**src/rtl/seconds_timebase.sv**
```systemverilog
// Seconds timebase: divides clk to a one-cycle tick plus a 50% blink level, with debounced run/pause and clear buttons.
// Build option: define AUTO_START_EN to come out of reset running instead of stopped.
module seconds_timebase #(
  parameter int CLK_HZ       = 50_000_000,
  parameter int TICK_HZ      = 1,
  parameter int DEBOUNCE_CYC = 1_000_000
) (
  input  logic clk,
  input  logic rst_n,
  input  logic btn_run_n,
  input  logic btn_clr_n,
  output logic tick,
  output logic half_sec,
  output logic running,
  output logic clear
);

  localparam int DIV = CLK_HZ / TICK_HZ;
  localparam int CW  = $clog2(DIV);
  localparam int DCW = $clog2(DEBOUNCE_CYC + 1);

  if (DIV < 4 || (DIV % 2) != 0) begin : g_bad_div
    $error("seconds_timebase: CLK_HZ/TICK_HZ must be even and at least 4");
  end
  if (DEBOUNCE_CYC < 1) begin : g_bad_deb
    $error("seconds_timebase: DEBOUNCE_CYC must be at least 1");
  end

  typedef enum logic {
    STOPPED = 1'b0,
    RUN     = 1'b1
  } state_t;

`ifdef AUTO_START_EN
  localparam state_t RST_STATE = RUN;
`else
  localparam state_t RST_STATE = STOPPED;
`endif

  // Index 0 is the run button, index 1 the clear button.
  logic [1:0]     btn_n;
  logic [1:0]     sync1_q, sync2_q;
  logic [1:0]     deb_q, deb_d;
  logic [1:0]     armed_q, armed_d;
  logic [1:0]     press_q, press_d;
  logic [1:0]     fill_q;
  logic [DCW-1:0] dcnt_q [2];
  logic [DCW-1:0] dcnt_d [2];

  state_t         state_q, state_d;
  logic [CW-1:0]  cnt_q, cnt_d;
  logic           tick_q, tick_d;
  logic           half_q, half_d;
  logic           clear_q, clear_d;

  assign btn_n = {btn_clr_n, btn_run_n};

  // A press only counts once the button has been seen released after reset, so a button
  // held through reset release cannot fire; fill_q marks when sync2_q carries real samples.
  always_comb begin
    for (int b = 0; b < 2; b++) begin
      deb_d[b]   = deb_q[b];
      dcnt_d[b]  = '0;
      press_d[b] = 1'b0;
      armed_d[b] = armed_q[b] | (fill_q[1] & sync2_q[b]);
      if (sync2_q[b] != deb_q[b]) begin
        if (dcnt_q[b] == DCW'(DEBOUNCE_CYC - 1)) begin
          deb_d[b]   = sync2_q[b];
          press_d[b] = ~sync2_q[b] & armed_q[b];
        end else begin
          dcnt_d[b] = dcnt_q[b] + 1'b1;
        end
      end
    end
  end

  always_comb begin
    state_d = state_q;
    case (state_q)
      STOPPED: if (press_q[0]) state_d = RUN;
      RUN:     if (press_q[0]) state_d = STOPPED;
      default: state_d = STOPPED;
    endcase

    cnt_d   = cnt_q;
    tick_d  = 1'b0;
    clear_d = 1'b0;
    if (state_q == RUN) begin
      if (cnt_q == CW'(DIV - 1)) begin
        cnt_d  = '0;
        tick_d = 1'b1;
      end else begin
        cnt_d = cnt_q + 1'b1;
      end
    end
    // Clear overrides a coincident wrap, so no tick escapes alongside it.
    if (press_q[1]) begin
      cnt_d   = '0;
      tick_d  = 1'b0;
      clear_d = 1'b1;
    end
    half_d = (cnt_d >= CW'(DIV / 2));
  end

  always_ff @(posedge clk or negedge rst_n) begin
    if (!rst_n) begin
      sync1_q <= 2'b11;
      sync2_q <= 2'b11;
      deb_q   <= 2'b11;
      armed_q <= 2'b00;
      press_q <= 2'b00;
      fill_q  <= 2'b00;
      for (int b = 0; b < 2; b++) dcnt_q[b] <= '0;
      state_q <= RST_STATE;
      cnt_q   <= '0;
      tick_q  <= 1'b0;
      half_q  <= 1'b0;
      clear_q <= 1'b0;
    end else begin
      sync1_q <= btn_n;
      sync2_q <= sync1_q;
      deb_q   <= deb_d;
      armed_q <= armed_d;
      press_q <= press_d;
      fill_q  <= {fill_q[0], 1'b1};
      for (int b = 0; b < 2; b++) dcnt_q[b] <= dcnt_d[b];
      state_q <= state_d;
      cnt_q   <= cnt_d;
      tick_q  <= tick_d;
      half_q  <= half_d;
      clear_q <= clear_d;
    end
  end

  assign tick     = tick_q;
  assign half_sec = half_q;
  assign running  = (state_q == RUN);
  assign clear    = clear_q;

endmodule

```
**config.mk**
```make
export PLATFORM = asap7
export DESIGN_NAME = seconds_timebase
export DESIGN_NICKNAME = d
export VERILOG_FILES = /design/src/rtl/seconds_timebase.sv
export SDC_FILE = /design/constraint.sdc
export NUM_CORES = 1
export LEC_CHECK = 0
export ABC_AREA = 1
export BUFFER_PORTS_ARGS = -buffer_cell BUFx2_ASAP7_75t_R
export CORE_UTILIZATION = 35
export CORNER = TC
export DETAILED_ROUTE_END_ITERATION = 8
export HOLD_SLACK_MARGIN = 6.0
export PLACE_DENSITY = 0.52
export SLEW_MARGIN = 20
export SYNTH_ARGS = -nofsm -noshare
export SYNTH_HDL_FRONTEND = slang
export SYNTH_SLANG_ARGS = --single-unit
```
**constraint.sdc**
```tcl
# times in ps, capacitances in fF
create_clock -name clk -period 630 [get_ports clk]
set_clock_uncertainty 20 [all_clocks]
set_input_delay 126 -clock clk [delete_from_list [all_inputs] [get_ports clk]]
set_output_delay 126 -clock clk [all_outputs]
set_load 2 [all_outputs]
```
Word level (Yosys, flattened, before mapping)
Index checks and enable logic that the tools add are counted.
{"block": "word_totals", "register_bits": 82, "input_bits": 4, "elab_cells": 52, "out_inout_bits": 4}
{"block": "classes", "add_sub_neg": 3, "mux": 18, "n_lt_le_gt_ge": 1, "eq_ne": 5, "n_bitwise": 9, "n_reduce_logical": 2}
{"cell": "20-bit 2-to-1 mux", "count": 4}
{"cell": "26-bit 2-to-1 mux", "count": 3}
{"cell": "20-bit by 1-bit adder with 20-bit output, second input constant", "count": 2}
{"cell": "20-bit equality test, second input constant", "count": 2}
{"cell": "26-bit by 1-bit adder with 26-bit output, second input constant", "count": 1}
{"cell": "26-bit equality test, second input constant", "count": 1}
{"cell": "26-bit by 25-bit >= comparator with 1-bit output, second input constant", "count": 1}
{"cell": "1-bit 2-to-1 mux", "count": 10}
{"cell": "1-bit bitwise AND", "count": 4}
{"cell": "2-bit AND reduction", "count": 2}
{"cell": "1-bit inverter", "count": 3}
{"cell": "1-bit inequality test", "count": 2}
{"cell": "1-bit bitwise OR", "count": 2}
{"cell": "1-bit one-hot mux with 2 select lines", "count": 1}

Logic depth before layout (Yosys ltp)
Gate-level depths: netlist of the first run.
{"block": "depth", "ltp_word": 5, "depth_mapped": 14}

Least setup slack after synthesis of the first run
Ideal clock, no wire load.
{"block": "synth_path", "path_kind": "register -> register", "from": "reg cnt_q[8]", "to": "reg half_q (netlist: half_sec)", "arrival_time_ps": 303.1, "path_buffers": 0, "setup_ps": 22.4, "period_less_slack_ps": 345.4, "path_stages_with_launch": 13, "path_slack_ps": 284.6, "required_time_ps": 587.6, "path_cell_list": "DFFASRHQNx1 -> NOR2x1 -> NAND2x2 -> NOR2x1 -> NAND2x1 -> INVx1 -> NOR2x1 -> NAND2x1 -> NOR2x1 -> NAND2x1 -> NOR2x1 -> AOI21x1 -> NAND2x1"}
{"block": "synth_via", "elab_chain_cells": 5, "elab_cells_between_ends": 6, "classes_between": "add/sub: 1; order compare: 1; eq/ne: 1; mux: 3"}
{"item": "start, declared", "line": "51", "rtl": "logic [CW-1:0] cnt_q, cnt_d;"}
{"item": "start signal, assigned", "line": "128", "rtl": "cnt_q <= cnt_d;"}
{"item": "26-bit by 1-bit adder with 26-bit output or 26-bit equality test (tied branches)", "line": "93, 89"}
{"item": "26-bit 2-to-1 mux", "line": "89", "rtl": "if (cnt_q == CW'(DIV - 1)) begin"}
{"item": "26-bit 2-to-1 mux *", "line": "88", "rtl": "if (state_q == RUN) begin"}
{"item": "26-bit 2-to-1 mux *", "line": "97", "rtl": "if (press_q[1]) begin"}
{"item": "26-bit by 25-bit >= comparator with 1-bit output *", "line": "102", "rtl": "half_d = (cnt_d >= CW'(DIV / 2));"}
{"item": "net half_d", "line": "53", "rtl": "logic half_q, half_d;"}
{"item": "end signal, assigned", "line": "130", "rtl": "half_q <= half_d;"}
{"item": "end, declared", "line": "53"}
The timed path passes the listed nets; every way through them passes the cells marked *.
A chain may end at the register's enable or synchronous reset.

Final worst setup path of the first run
{"block": "layout_path", "from": "reg state_q (netlist: running)", "to": "reg half_q (netlist: half_sec)"}
{"block": "layout_via", "elab_chain_cells": 3}
{"item": "start, declared", "line": "50", "rtl": "state_t state_q, state_d;"}
{"item": "start signal, assigned", "line": "127", "rtl": "state_q <= state_d;"}
{"item": "26-bit 2-to-1 mux", "line": "88"}
{"item": "26-bit 2-to-1 mux", "line": "97"}
{"item": "net cnt_d[17]", "line": "51"}
{"item": "26-bit by 25-bit >= comparator with 1-bit output", "line": "102"}
{"item": "net half_d", "line": "53"}
The timed path passes the listed nets, and every way through them passes these cells.

==> impl_results.md, run 1 <==
* Detailed placement HPWL at ~910 µm
* RSZ-0062 raised after global routing: false
* Routed wl M4 at approximately 69 µm
* CP Cell Sequence: INVx5 > NAND3x2 > NOR2x1 > NAND2x1 > OAI21x1 > AOI21x1 > NOR2x1 > NAND2x1 > OAI21x1 > AOI21x1 > NAND2x1
* Initial DRT Pass Iterations at 4
* IO Pins at 8
* XOR/XNOR Fraction of Synth Area at 0.01603
* Initial Util at 0.3557
* Max-slew violations at 0
* Critical Path AT at 451 ps
* Gpl congestion at ~0.57
* Core area at roughly 200 µm²
* CP bufs+invs at 1
* Area leader, netlist: DFFASRHQNx1
* Max-cap check violation count at 0
* Clock Path Buffers at 2
* Gr ovfl total at 0
* Simple-gate area share of the yosys netlist at 0.3988
* Worst setup EP type: flip-flop
* DP Area at 77.62 µm²
* CTS H-Tree Depth at 3
* Wire length on M2 at around 500 µm
* CP delay by family, top: compound AO/OA/AOI/OAI gates
* Period Utilization, post-route at 0.6679
* Drt first-iter violations at 86
* Worst path slowest cell: DFFASRHQNx1
* Clock latency on the worst-skew pair at 67 ps
* Vias in the first global route at ~4,100
* Syn_area_per_cell at 0.1354 µm²
* ANT cells at 0
* Reg clk slew, reported paths at about 26 ps
* Register area share after synthesis at 0.4382
* Synth top cells by count: INVx1, NOR2x1, DFFASRHQNx1
* Count of state elements after synthesis at between 80 and 90
* Setup Total Neg Slack at 0 ps
* CP Data Required Time at 660 ps
* Clock sink count at 82
* CTS buffer count at 9
* Detail Route Antenna Nets at 0
* Ys Warns at 1
* Area grow syn2layout at 12.07%
* Most common cell in the netlist: INVx1
* Type of the worst setup path: reg -> reg
* Largest family of logic cells by synthesized area: simple AND/OR/NAND/NOR gates
* Post-CTS sizing at 0
* Final wirelength at 1209 µm
* Wirelength per Cell at about 1.7 µm
* Async SR Flop Fraction at 1.000
* Port Buffer Count at 7
* Height of the chip at between 15 and 20 µm
* Leakage at 50.55 nW
* Post-CTS setup buffers at 0
* GRT Total Usage at 0.05945
* Via count at 4,424
* Adder-Cell Fraction of Synth Area at 0
* Die area at between 200 and 300 µm²
* CTS tree: done
* Worst Tran Pin Value at between 150 and 200 ps
* CTS Root Cell: BUFx4
* Hold_buf cts at 0
* DRC viols at 0
* Setup-failing EPs final at 0
* Most used cell, CP: NAND2x1
* Share of cells above drive strength 1 at 0.1264
* Max rail drop VDD at approximately 0.99 mV
* Pwr dens at approximately 2600 mW/mm²
* Top FF cell, synth: DFFASRHQNx1
* First-pass GRT wire length at between 2000 and 2500 µm
* Mapped cell area at 70.93 µm²
* Slew headroom at 0.4018
* Netlist cell types at 33
* Crit path launch type: flip-flop
* Largest net degree at the start of global routing at 38
* Num rows at 52
* Compound-Gate Fraction of Synth Area at 0.07852
* Area contributors post-synth: DFFASRHQNx1, NOR2x1, NAND2x1, INVx1, AND3x1
* Die Wd at 16.24 µm
* Synthesized instance count at between 500 and 600
* Wire length on M3 at ~610 µm
* Final hold vios at 0
* Share of the synthesized area in the top cell type at 0.4382
* Worst min path class: reg -> reg
* Routed vias/inst at a little over 6
* CP max stage delay at about 110 ps
* Fmax at 2377 MHz
* Crit Path Max Fanout at 12
* Post-layout minimum cycle time at approximately 420 ps
* Status: complete, no violations
* Nets at 624
* Design Area, Final at a little under 80 µm²
==> worst paths after layout <==
check	endpoint	slack (ps)	startpoint	depth (start not counted)
max	half_sec$_DFF_PN0_	209	running$_DFF_PN0_	11
min	sync2_q[0]$_DFF_PN1_	26	sync1_q[0]$_DFF_PN1_	1
max reg2reg	half_sec$_DFF_PN0_	209	running$_DFF_PN0_	11
min reg2reg	sync2_q[0]$_DFF_PN1_	26	sync1_q[0]$_DFF_PN1_	1
max in group asynchronous	deb_q[1]$_DFFE_PN1P_	392	rst_n	2
min in group asynchronous	cnt_q[20]$_DFF_PN0_	61	rst_n	1
==> layer usage <==
| metal | track usage | part of all wire | vias to the layer above |
|---|---|---|---|
| M7 | 0 | 0 | - |
| M6 | 0 | 0 | 0 |
| M5 | 0.01800 | 0.018 | 0 |
| M4 | 0.01330 | 0.057 | 19 |
| M3 | 0.1189 | 0.51 | 179 |
| M2 | 0.1397 | 0.42 | 2482 |
| M1 | - | - | 1744 |
==> registers in the layout, summed over array words and instances, names as in the netlist <==
register	count
dcnt_q	40
tick	1
press_q	2
half_sec	1
fill_q	2
sync1_q	2
deb_q	2
clear	1
armed_q	2
cnt_q	26
running	1
sync2_q	2
==> placed cells by master, fill, tap and decap left out, drive strengths merged, types with 9 or more instances in the layout <==
cell type,instances
NAND3,19
DFFASRHQN,82
AND2,19
OAI21,17
OR3,9
BUF,22
INV,95
AOI21,13
TIEHI,83
AND3,37
AO21,13
NAND2,82
NOR2,93
==> per-stage QoR <==
stage / total power [mW] / hold slack, ps / setup WS [ps] / cells / utilization
2_1_floorplan: 0.1003 / 26.63 / 284.6 / 606 / -
3_3_place_gp: 0.1049 / 27.12 / 222.6 / 713 / 0.3893
3_5_place_dp: 0.1050 / 26.91 / 211.8 / 713 / 0.3893
4_1_cts: 0.2089 / 25.85 / 210.4 / 729 / 0.3987
5_1_grt: 0.2151 / 26.99 / 190.6 / 729 / 0.3987
6_report: 0.2060 / 25.81 / 209.2 / 729 / 0.3987
==> layout make-up <==
type	count	area, µm²
Tie cell	83	3.630
Clock inverter	4	0.3937
Clock buffer	12	1.473
Sequential cell	82	31.08
Timing Repair Buffer	10	0.8311
Inverter	91	4.053
Fill cell	1006	119.9
Multi-Input combinational cell	343	34.99
Tap cell	104	3.033
==> cell families after synthesis <==
family	Yosys count
buf+inv	98
simple gates	284
xor+xnor	7
other cells	1
compound gates	52
flops	82
==> power by group <==
part | switching (mW) | internal [mW] | leakage [nW] | total, mW
sequential | 0.00115 | 0.0890 | 12.0 | 0.0901
clock | 0.0575 | 0.0466 | 2.34 | 0.104
combinational | 0.00941 | 0.00232 | 36.3 | 0.0118
No activity file was read; power rests on OpenSTA's default activity.
==> run 2, diff against run 1 <==
clock period = 405 ps   (was 630 ps; I/O delays follow)
==> impl_results.md, run 2 (synthesis gave the netlist of run 1 again) <==
* Crit path launch type: flip-flop
* Nets at ~630
* Num rows at 52
* GRT Total Usage at 0.06102
* Routed vias/inst at around 6.0
* Wire length on M3 at roughly 640 µm
* Clock sink count at 82
* Sw frac at 0.3121
* Final hold vios at 0
* Reg clk slew, reported paths at 25 ps
* FF-to-FF setup slack at 31 ps
* Commonest non-fill, non-tap cell in the layout: INVx1
* Max-cap check violation count at 0
* IO Pins at 8
* Gpl congestion at roughly 0.59
* Clock latency on the worst-skew pair at 64 ps
* Reg2Reg Launch Point: running$_DFF_PN0_
* Die Wd at ~16 µm
* Critical Path AT at between 400 and 500 ps
* Max-slew violations at 0
* Final wirelength at 1238 µm
* Most frequent cells in the layout: INVx1, NOR2x1, TIEHIx1
* Power share of the clock group at 0.488
* Reg2Reg Depth at 13
* Fillcell total at approximately 1,000
* Detailed placement HPWL at between 900 and 1000 µm
* Setup-failing EPs final at 0
* Worst setup EP type: flip-flop
* Largest reg by FF count: dcnt_q
* Worst Tran Pin Value at 207.7 ps
* Max reg flops at 40
* Leakage at between 50 and 60 nW
* Setup Total Neg Slack at 0 ps
* Largest net degree at the start of global routing at 40
* Crit. Startpoint: running$_DFF_PN0_
* Sequential share of power at 0.452
* Share of cells above drive strength 1 at 0.1388
* Post-CTS setup buffers at 0
* Via count at between 4,000 and 5,000
* Worst min path class: in -> reg
* Period Utilization, post-route at 0.9237
* Int Power at about 210 µW
* Crit Path Max Fanout at 6
* Core area at between 150 and 200 µm²
* CTS buffer count at 9
* Vias in the first global route at 4,308
* CP Data Required Time at approximately 430 ps
* Initial DRT Pass Iterations at 3
* Hold WS at 12.86 ps
* CTS tree: done
* Power share of the combinational group at 0.060
* Slew headroom at 0.3510
* First-pass GRT wire length at roughly 2100 µm
* NetSw at roughly 97 µW
* Clock Path Buffers at 2
* Routed wl M4 at between 40 and 50 µm
* Drt first-iter violations at between 70 and 80
* Status: complete, no violations
* Initial Util at 0.3557
* Detail Route Antenna Nets at 0
* CP endpoint: half_sec$_DFF_PN0_
* Area of the multi-input gates at ~35 µm²
* Biggest regs: dcnt_q x40, cnt_q x26
* Reg2reg end: half_sec$_DFF_PN0_
* Type of the worst setup path: reg -> reg
* Max rail drop VDD at approximately 1.6 mV
* CTS Root Cell: BUFx4
* Gr ovfl total at 0
* Height of the chip at 16.24 µm
* Wire length on M2 at 523 µm
* Post-layout minimum cycle time at between 300 and 400 ps
* Die area at 263.6 µm²
* DRC viols at 0
* RSZ-0062 raised after global routing: false
* Pwr Total at 310.4 µW
* Sequential cell area at 31.08 µm²
* Wirelength per Cell at around 1.7 µm
* ANT cells at 0
* Hold_sp: btn_clr_n
* CTS H-Tree Depth at 3
* Pwr dens at between 3000 and 4000 mW/mm²
* Port Buffer Count at 7
* Fmax at ~2700 MHz
* Area grow syn2layout at 12.93%
[run 2: critical path, cell delays in order (launching register included)]
cell         delay (ps)
DFFASRHQNx1          85
BUFx3                40
NOR2x1               17
NAND2x1              17
NOR2x1               17
NAND2x1              21
NOR2x1               18
AOI21x1              16
NAND2x1              18
AOI21x1              20
NAND2x1              12
NOR2x1               22
AOI21x1              16
NAND2x1              14
[run 2: metal layers]
metal,vias up,GRT usage,share of wire
M1,1764,-,-
M2,2559,0.1368,0.42
M7,-,0,0
M4,19,0.01210,0.037
M3,87,0.1280,0.52
M6,0,0,0
M5,0,0.01924,0.019
[run 2: what timing repair did]
action | 4_1_cts | 5_1_grt
resized for setup | 0 | 0
hold buffers | 2 | 0
hold endpoints to repair | 2 | 0
[run 2: layout make-up]
class                      count  share of cell area
inverter                      91             0.05060
tap                          104             0.03786
clock buffer                  14             0.01984
tie                           83             0.04532
multi-input combinational    343              0.4368
sequential                    82              0.3881
timing repair buffer          20             0.02020
clock inverter                 1            0.001274
[run 2: metrics by stage]
step	utilization	std cells	setup WS [ps]	area, µm²
after detailed placement	0.3925	721	34.06	78.27
after CTS	0.4017	738	30.68	80.10
after global placement	0.3925	721	35.68	78.27
after global routing	0.4017	738	15.15	80.10
after floorplan	-	606	59.58	74.52
final	0.4017	738	30.89	80.10
[run 2: power groups by stage]
stage	registers, mW	logic [mW]	clock network [mW]
after floorplan	0.145	0.0112	0
final	0.140	0.0187	0.151
after global routing	0.140	0.0204	0.164
after global placement	0.145	0.0184	0
after CTS	0.140	0.0188	0.156
after detailed placement	0.145	0.0184	0
[run 2: worst min-delay path by stage]
| stage | end | slack [ps] | cells after the start |
|---|---|---|---|
| after floorplan | fill_q[1]$_DFF_PN0_ | 27 | 1 |
| after global placement | fill_q[1]$_DFF_PN0_ | 27 | 1 |
| after detailed placement | sync2_q[0]$_DFF_PN1_ | 27 | 1 |
| after CTS | sync1_q[0]$_DFF_PN1_ | 9 | 2 |
| after global routing | sync1_q[1]$_DFF_PN1_ | 6 | 2 |
| final | sync1_q[1]$_DFF_PN1_ | 13 | 2 |
